### config.mk
export PLATFORM = asap7
export DESIGN_NAME = vending_ctrl
export DESIGN_NICKNAME = d
export VERILOG_FILES = /design/src/rtl/vending_pkg.sv /design/src/rtl/vending_stock.sv /design/src/rtl/vending_ctrl.sv
export SDC_FILE = /design/constraint.sdc
export NUM_CORES = 1
export LEC_CHECK = 0
export BUFFER_PORTS_ARGS = -buffer_cell BUFx2_ASAP7_75t_R
export CELL_PAD_IN_SITES_DETAIL_PLACEMENT = 0
export CELL_PAD_IN_SITES_GLOBAL_PLACEMENT = 1
export CORE_MARGIN = 1.5
export CORE_UTILIZATION = 51
export CORNER = TC
export DETAILED_ROUTE_END_ITERATION = 8
export PLACE_DENSITY_LB_ADDON = 0.1
export SYNTH_ARGS = -nofsm -noshare
export SYNTH_HDL_FRONTEND = slang
export SYNTH_SLANG_ARGS = --single-unit
### constraint.sdc
# times in ps, capacitances in fF
create_clock -name clk -period 910 [get_ports clk]
set_input_delay 182 -clock clk [delete_from_list [all_inputs] [get_ports clk]]
set_output_delay 182 -clock clk [all_outputs]
set_load 0.5 [all_outputs]
### src/rtl/vending_pkg.sv
// Shared state constants, coin denominations and the coin acceptance check.
package vending_pkg;

  typedef logic [1:0] state_t;

  localparam state_t ST_IDLE   = 2'd0;
  localparam state_t ST_CREDIT = 2'd1;
  localparam state_t ST_VEND   = 2'd2;
  localparam state_t ST_CHANGE = 2'd3;

  localparam int unsigned COIN_5  = 5;
  localparam int unsigned COIN_10 = 10;
  localparam int unsigned COIN_20 = 20;

  // True for a denomination the acceptor is allowed to take.
  function automatic logic coin_ok(input logic [31:0] v);
    return (v == 32'(COIN_5)) || (v == 32'(COIN_10)) || (v == 32'(COIN_20));
  endfunction

endpackage

### src/rtl/vending_stock.sv
// Per-item stock counters with a registered empty flag per item.
module vending_stock #(
  parameter int unsigned NUM_ITEMS  = 4,
  parameter int unsigned STOCK_W    = 4,
  parameter int unsigned STOCK_INIT = 8,
  parameter int unsigned IW         = 2
) (
  input  logic                 clk,
  input  logic                 rst,
  input  logic                 restock,
  input  logic                 dec,
  input  logic [IW-1:0]        dec_item,
  output logic [NUM_ITEMS-1:0] empty
);

  logic [STOCK_W-1:0]   cnt_q [NUM_ITEMS];
  logic [STOCK_W-1:0]   cnt_d [NUM_ITEMS];
  logic [NUM_ITEMS-1:0] empty_q;
  logic [NUM_ITEMS-1:0] empty_d;

  // Reload on restock, otherwise decrement the vended item (never below zero).
  always_comb begin
    for (int i = 0; i < NUM_ITEMS; i++) begin
      cnt_d[i] = cnt_q[i];
      if (restock) begin
        cnt_d[i] = STOCK_W'(STOCK_INIT);
      end else if (dec && (dec_item == IW'(i)) && (cnt_q[i] != '0)) begin
        cnt_d[i] = cnt_q[i] - STOCK_W'(1);
      end
      empty_d[i] = (cnt_d[i] == '0);
    end
  end

  // Counter and empty-flag registers.
  always_ff @(posedge clk) begin
    if (rst) begin
      for (int i = 0; i < NUM_ITEMS; i++) begin
        cnt_q[i] <= STOCK_W'(STOCK_INIT);
      end
      empty_q <= {NUM_ITEMS{(STOCK_INIT == 0)}};
    end else begin
      for (int i = 0; i < NUM_ITEMS; i++) begin
        cnt_q[i] <= cnt_d[i];
      end
      empty_q <= empty_d;
    end
  end

  assign empty = empty_q;

endmodule

### src/rtl/vending_ctrl.sv
// Vending controller: credit accumulation, selection, vend and change handshake.
module vending_ctrl
  import vending_pkg::*;
#(
  parameter int unsigned NUM_ITEMS  = 4,
  parameter int unsigned CREDIT_W   = 8,
  parameter logic [NUM_ITEMS*CREDIT_W-1:0] PRICES = {8'd30, 8'd55, 8'd39, 8'd20},
  parameter int unsigned MAX_CREDIT = 200,
  parameter int unsigned STOCK_W    = 4,
  parameter int unsigned STOCK_INIT = 8,
  localparam int unsigned IW = (NUM_ITEMS > 1) ? $clog2(NUM_ITEMS) : 1
) (
  input  logic                clk,
  input  logic                rst,
  input  logic                coin_valid,
  input  logic [CREDIT_W-1:0] coin_val,
  input  logic                sel_valid,
  input  logic [IW-1:0]       sel_item,
  input  logic                cancel,
  input  logic                restock,
  output logic                coin_reject,
  output logic                dispense,
  output logic [IW-1:0]       dispense_item,
  output logic                sold_out,
  output logic                need_credit,
  output logic                chg_valid,
  output logic [CREDIT_W-1:0] chg_amount,
  input  logic                chg_ready,
  output logic [CREDIT_W-1:0] credit,
  output logic                busy
);

  localparam int unsigned SUM_W = CREDIT_W + 1;

  state_t              state_q, state_d;
  logic [CREDIT_W-1:0] credit_q, credit_d;
  logic [IW-1:0]       item_q, item_d;
  logic                coin_reject_q, coin_reject_d;
  logic                dispense_q, dispense_d;
  logic [IW-1:0]       dispense_item_q, dispense_item_d;
  logic                sold_out_q, sold_out_d;
  logic                need_credit_q, need_credit_d;
  logic                chg_valid_q, chg_valid_d;
  logic [CREDIT_W-1:0] chg_amount_q, chg_amount_d;
  logic                busy_q, busy_d;

  logic [CREDIT_W-1:0]  price_tbl [NUM_ITEMS];
  logic [NUM_ITEMS-1:0] empty;
  logic [SUM_W-1:0]     coin_sum;
  logic                 coin_accept;
  logic                 sel_ok;
  logic                 stock_dec;
  logic                 stock_restock;

  for (genvar g = 0; g < NUM_ITEMS; g++) begin : g_price
    assign price_tbl[g] = PRICES[g*CREDIT_W +: CREDIT_W];
  end

  vending_stock #(
    .NUM_ITEMS  (NUM_ITEMS),
    .STOCK_W    (STOCK_W),
    .STOCK_INIT (STOCK_INIT),
    .IW         (IW)
  ) u_stock (
    .clk      (clk),
    .rst      (rst),
    .restock  (stock_restock),
    .dec      (stock_dec),
    .dec_item (item_q),
    .empty    (empty)
  );

  // Next-state and registered-output logic; cancel > select > coin priority.
  always_comb begin
    state_d         = state_q;
    credit_d        = credit_q;
    item_d          = item_q;
    coin_reject_d   = 1'b0;
    dispense_d      = 1'b0;
    dispense_item_d = '0;
    sold_out_d      = 1'b0;
    need_credit_d   = 1'b0;
    chg_valid_d     = chg_valid_q;
    chg_amount_d    = chg_amount_q;
    stock_dec       = 1'b0;
    stock_restock   = 1'b0;

    sel_ok      = sel_valid && (32'(sel_item) < NUM_ITEMS);
    coin_sum    = SUM_W'(credit_q) + SUM_W'(coin_val);
    coin_accept = coin_ok(32'(coin_val)) && (coin_sum <= SUM_W'(MAX_CREDIT));

    case (state_q)
      ST_IDLE, ST_CREDIT: begin
        if (cancel && (state_q == ST_CREDIT)) begin
          state_d       = ST_CHANGE;
          chg_valid_d   = 1'b1;
          chg_amount_d  = credit_q;
          coin_reject_d = coin_valid;
        end else if (sel_ok) begin
          coin_reject_d = coin_valid;
          if (empty[sel_item]) begin
            sold_out_d = 1'b1;
          end else if (credit_q < price_tbl[sel_item]) begin
            need_credit_d = 1'b1;
          end else begin
            state_d         = ST_VEND;
            item_d          = sel_item;
            dispense_d      = 1'b1;
            dispense_item_d = sel_item;
          end
        end else if (coin_valid) begin
          if (coin_accept) begin
            credit_d = coin_sum[CREDIT_W-1:0];
            state_d  = ST_CREDIT;
          end else begin
            coin_reject_d = 1'b1;
          end
        end
        stock_restock = restock && (state_q == ST_IDLE);
      end
      ST_VEND: begin
        coin_reject_d = coin_valid;
        credit_d      = credit_q - price_tbl[item_q];
        stock_dec     = 1'b1;
        if (credit_d != '0) begin
          state_d      = ST_CHANGE;
          chg_valid_d  = 1'b1;
          chg_amount_d = credit_d;
        end else begin
          state_d = ST_IDLE;
        end
      end
      ST_CHANGE: begin
        coin_reject_d = coin_valid;
        if (chg_ready) begin
          credit_d     = '0;
          chg_valid_d  = 1'b0;
          chg_amount_d = '0;
          state_d      = ST_IDLE;
        end
      end
      default: begin
        state_d = ST_IDLE;
      end
    endcase

    busy_d = (state_d == ST_VEND) || (state_d == ST_CHANGE);
  end

  // State and output registers.
  always_ff @(posedge clk) begin
    if (rst) begin
      state_q         <= ST_IDLE;
      credit_q        <= '0;
      item_q          <= '0;
      coin_reject_q   <= 1'b0;
      dispense_q      <= 1'b0;
      dispense_item_q <= '0;
      sold_out_q      <= 1'b0;
      need_credit_q   <= 1'b0;
      chg_valid_q     <= 1'b0;
      chg_amount_q    <= '0;
      busy_q          <= 1'b0;
    end else begin
      state_q         <= state_d;
      credit_q        <= credit_d;
      item_q          <= item_d;
      coin_reject_q   <= coin_reject_d;
      dispense_q      <= dispense_d;
      dispense_item_q <= dispense_item_d;
      sold_out_q      <= sold_out_d;
      need_credit_q   <= need_credit_d;
      chg_valid_q     <= chg_valid_d;
      chg_amount_q    <= chg_amount_d;
      busy_q          <= busy_d;
    end
  end

  assign coin_reject   = coin_reject_q;
  assign dispense      = dispense_q;
  assign dispense_item = dispense_item_q;
  assign sold_out      = sold_out_q;
  assign need_credit   = need_credit_q;
  assign chg_valid     = chg_valid_q;
  assign chg_amount    = chg_amount_q;
  assign credit        = credit_q;
  assign busy          = busy_q;

endmodule
==> results of run 1 <==
==> routing by layer <==
| layer | global-route usage (%) | share of wire [%] | vias up | wire (µm) |
|---|---|---|---|---|
| M7 | 0 | 0 | - | 0 |
| M6 | 0 | 0 | 0 | 0 |
| M5 | 1.74 | 2.2 | 0 | 23 |
| M4 | 1.74 | 7.8 | 23 | 82 |
| M3 | 14.3 | 45 | 184 | 478 |
| M2 | 19.9 | 45 | 2062 | 471 |
| M1 | - | - | 1472 | - |
==> flip-flops by register name (all words and copies together), names as in the netlist <==
signal,flops
dispense,1
busy,1
credit,8
item_q,2
sold_out,1
chg_valid,1
state_q,1
coin_reject,1
chg_amount,8
dispense_item,2
u_stock.cnt_q,16
u_stock.empty,4
need_credit,1
==> synth_stat cells (all sizes together) <==
cell type and n:
INV 52, DFFHQN 47, OA211 31, AND2 26, NAND2 26, BUF 25
XNOR2 23, AND3 20, AO21 16, OA21 14, AND4 13, NOR2 13
OR2 11, OR3 11, AOI211 9, OAI21 9, AO22 7, AOI21 7
AO221 6, OR4 6, AO211 5, AO32 5, XOR2 5, OR5 3
AO31 2, AOI221 2, FA 2, NOR3 2, OA22 2, AND5 1
AO222 1, MAJ 1, OA222 1, OA31 1, OAI22 1
==> cells by family (layout without fill, tap and decap cells) <==
kind of cell | after synthesis | in the layout | share of synthesized area [%]
and+or+nand+nor | 132 | 132 | 23.8
AOI/OAI and AO/OA | 119 | 119 | 30.1
buffers and inverters | 77 | 100 | 9.33
DFF | 47 | 47 | 26.9
xor gates and xnor gates | 28 | 28 | 8.85
adders and majority gates | 3 | 3 | 1.06
==> per-stage QoR <==
step	cells	power (mW)	utilization [%]	setup slack (ps)	hold WS, ps
after floorplan	406	0.267	-	407	50.5
after global placement	493	0.289	55.5	362	52.0
after detailed placement	493	0.289	55.5	356	52.6
after CTS	501	0.327	56.6	387	51.8
after global routing	501	0.340	56.6	370	54.4
final	501	0.327	56.6	384	51.5
==> power breakdown <==
part	internal (mW)	switching [mW]
combinational	0.0930	0.0873
clock	0.0205	0.0203
sequential	0.0832	0.0223
total	0.197	0.130
==> path summary, 6_finish.rpt <==
check                       start                    to
min          u_stock.cnt_q[0][11]  u_stock.cnt_q[0][11]
max                     item_q[0]         chg_amount[0]
max reg2reg             item_q[0]         chg_amount[0]
min reg2reg  u_stock.cnt_q[0][11]  u_stock.cnt_q[0][11]
==> cell type report <==
cell class	instances	area, µm²
repair buffers	40	2.92
inverters	52	2.43
fillers	557	41.9
flip-flops and latches	47	13.7
multi-input cells	282	32.5
clock buffers	8	1.04
well taps	72	2.10
==> flow_summary.yaml, run 1 <==
floorplan:
  io_pins: 41
  die_x_um: 13.0
  rows: 36
  start_util_pct: 52.7
  dieArea_um2: 169
  die_y_um: 13.0
  coreArea_um2: 96.6
grt:
  grt_use_total_pct: 7.72
  grt-ovfl-total: 0
  grt_max_degree: 28
  first_global_vias: 3373
  grt_pass1_wl_mm: 1.69
detailed_routing:
  drt-pass1-iter-count: 3
  wire_per_inst_um: 2.11
  drc_errors: 0
  drt_iter0_drc: 96
  ant_nets: 0
  avgViaCountPerCell: 7.47
  drt-total-wl_mm: 1.06
  vias: 3741
sta:
  post-route-period-util_pct: 57.9
  period_needed_ps: 526
  tightest_slew_ps: 195
  setup_viol: 0
  final.setup.tns_ps: 0
  clock_skew_ps: 6.21
  slew-limit-headroom_pct: 39.0
  fmax_ghz: 1.90
  drv_slew: 0
  rsz0062_at_grt: "false"
  final_hold_viol_count: 0
cts:
  clock-sinks: 47
  root_buffer: "BUFx2"
  postCtsHoldBufs: 0
  ctsResizeCount: 0
  postCtsSetupRepairBufs: 0
  cts_tree: "built"
  clock_path_buffers: 2
  clock_latency_ps: 58
  cts_buffers: 5
  clkTransAtPathRegs_ps: 46
  h-tree-depth: 2
logic_synthesis:
  synth_area_per_cell_um2: 0.125
  netlist_area_um2: 50.9
  syn_nets: 425
  synth_top_cell_by_area: "DFFHQNx1"
  synth_top_area_share_pct: 26.9
  netlist_instances: 406
  yosysSeqAreaShare_pct: 26.9
  yosys-top-cells-area: "DFFHQNx1 27%, OA211x2 7.1%, XNOR2x2 6.9%"
  ys.warnings.count: 1
  ys_types: 43
  ys_ff_latch: 47
place:
  io_buffers: 40
  post_dp_cell_area_um2: 53.6
  dp_hpwl_um: 808
  globalplace.congestion: 0.546
critical_path:
  cp.arrival_ps: 573
  crit_cells: 11
  reg2regPathDepth: 11
  crit_slowest_cell: "DFFHQNx1"
  cp_top_family: "compound AO/OA/AOI/OAI gates"
  cpPeakStageDelay_ps: 106
  critPathLaunchType: "register"
  critical_path_buf_inv_count: 0
  crit_type: "register to register"
  path_cells: "XNOR2x2, OR2x2, FAx1, OR3x1, OA211x2, AOI211x1, XNOR2x1, AND4x1, AO31x2, AO221x1, OA211x2"
  required_ps: 956
  crit_fanout: 14
  cpMostUsedCell: "OA211x2"
  endpoint_kind: "register"
  r2r_slack_ps: 384
layout:
  drive_above_1_share_pct: 42.0
  syn2layout_area_growth_pct: 7.33
  diodes: 0
  final_common_cell: "DFFHQNx1"
  final_cell_mix: "47 x DFFHQNx1, 45 x BUFx2, 44 x INVx1"
  fin_area_um2: 54.7
  finalNetCount: 447
run_status:
  status: "finished, final reports clean"
power:
  p_per_area_nw_per_um2: 5970
  power_leakage_nw: 50.0
  ir_drop_mv: 1.86
min_path:
  worstHoldPathType: "register to register"
  worstHoldPathCells: 1
flow_run:
  maxCapViolations: 0
No activity file was read; power rests on OpenSTA's default activity.
==> run 2: changes to the inputs <==
- CORE_UTILIZATION: 51 -> 43
- clock period: 910 -> 470 ps (I/O delays scaled with it)
==> run 2 against run 1 <==
Against the previous run: sequential share of layout area is 0.53 points lower; sequential power is 83% higher; clock power is 69% higher; utilization decreased by 7.7 points; flip-flop and latch count is the same.
==> flow_summary.yaml, run 2 (synthesis results as in run 1) <==
sta:
  slew-limit-headroom_pct: 60.6
  period_needed_ps: 447
  hold_slack_ps: 52.1
  post-route-period-util_pct: 95.1
  clock_skew_ps: 3.73
  setup_viol: 0
  drv_slew: 0
  final.setup.tns_ps: 0
  tightest_slew_ps: 126
  fmax_ghz: 2.24
  final_hold_viol_count: 0
  rsz0062_at_grt: "false"
power:
  power_leakage_nw: 52.3
  p_per_area_nw_per_um2: 11400
  ir_drop_mv: 4.70
cts:
  clock_latency_ps: 59
  clkTransAtPathRegs_ps: 28
  clock_path_buffers: 2
  cts_tree: "built"
  cts_buffers: 5
  ctsResizeCount: 0
  h-tree-depth: 2
  postCtsHoldBufs: 0
  postCtsSetupRepairBufs: 0
  clock-sinks: 47
  root_buffer: "BUFx4"
flow_run:
  maxCapViolations: 0
critical_path:
  cpPeakStageDelay_ps: 76
  crit_fanout: 9
  path_cells: "XNOR2x2, OR2x2, FAx1, OA211x2, OA211x2, AOI211x1, XNOR2x1, AND4x1, AO31x2, BUFx3, NAND2x1, OA211x2"
  required_ps: 524
  cp.arrival_ps: 501
  crit_type: "register to register"
  critPathLaunchType: "register"
  cpMostUsedCell: "OA211x2"
  endpoint_kind: "register"
  crit_slowest_cell: "DFFHQNx1"
floorplan:
  die_x_um: 13.9
  coreArea_um2: 114
  start_util_pct: 44.6
  io_pins: 41
  rows: 39
  die_y_um: 13.9
  dieArea_um2: 193
run_status:
  status: "finished, final reports clean"
grt:
  grt_max_degree: 27
  first_global_vias: 3331
  grt_pass1_wl_mm: 1.73
  grt-ovfl-total: 0
  grt_use_total_pct: 6.84
place:
  dp_hpwl_um: 861
  globalplace.congestion: 0.571
  post_dp_cell_area_um2: 55.0
  io_buffers: 40
layout:
  diodes: 0
  top_register: "u_stock.cnt_q"
  final_cell_mix: "47 x DFFHQNx1, 44 x INVx1, 40 x BUFx2"
  largest_reg_flops: 16
  drive_above_1_share_pct: 43.7
  finalNetCount: 461
  final_common_cell: "DFFHQNx1"
  finish.utilization_pct: 48.9
  fin_area_um2: 55.8
  syn2layout_area_growth_pct: 9.65
  fillers: 604
detailed_routing:
  drc_errors: 0
  drt-pass1-iter-count: 4
  drt_iter0_drc: 101
  avgViaCountPerCell: 7.23
  wire_per_inst_um: 2.11
  vias: 3762
  ant_nets: 0
  drt-total-wl_mm: 1.10
min_path:
  worstHoldPathType: "register to register"
## run 2: changes by cell type in the layout (fill, tap and decap cells not counted), sizes merged
cell  before  now
INV       52   53
BUF       48   60
## run 2: worst max-delay path: cells and delay by family (launching register included)
kind | cells | cell delay, ps
buffers and inverters | 1 | 28
xor gates and xnor gates | 2 | 69
adders and majority gates | 1 | 29
DFF | 1 | 76
and+or+nand+nor | 3 | 68
AOI/OAI and AO/OA | 5 | 172
## run 2: area by class of cell
cell class | count | area [µm²] | area share (%)
clock buffer | 6 | 0.714 | 1.28
clock inverter | 1 | 0.102 | 0.183
inverter | 52 | 2.43 | 4.36
multi-input combinational | 282 | 32.5 | 58.1
sequential | 47 | 13.7 | 24.5
tap | 78 | 2.27 | 4.07
timing repair buffer | 54 | 4.14 | 7.42
## run 2: routing by layer
layer	routed length [µm]	global-route usage, %
M2	526	18.2
M3	476	12.2
M4	74	1.65
M5	18	1.36
M6	0	0
M7	0	0
## run 2: final timing paths
kind | startpoint | to | slack (ps) | depth (start not counted)
max | item_q[0] | chg_amount[7] | 23 | 12
min | u_stock.cnt_q[0][11] | u_stock.cnt_q[0][11] | 52 | 1
max reg2reg | item_q[0] | chg_amount[7] | 23 | 12
min reg2reg | u_stock.cnt_q[0][11] | u_stock.cnt_q[0][11] | 52 | 1
## run 2: power by group
| group | switching (mW) | total, mW | internal (mW) |
|---|---|---|---|
| registers | 0.0311 | 0.192 | 0.161 |
| clock network | 0.0392 | 0.0688 | 0.0297 |
| logic | 0.186 | 0.377 | 0.191 |
## run 2: per-stage QoR
step | std cells | worst slack (ps) | power [mW]
after floorplan | 406 | 28.2 | 0.516
after global placement | 513 | 22.2 | 0.575
after detailed placement | 513 | 18.0 | 0.575
after CTS | 520 | 22.1 | 0.641
after global routing | 520 | 4.04 | 0.664
final | 520 | 23.0 | 0.639
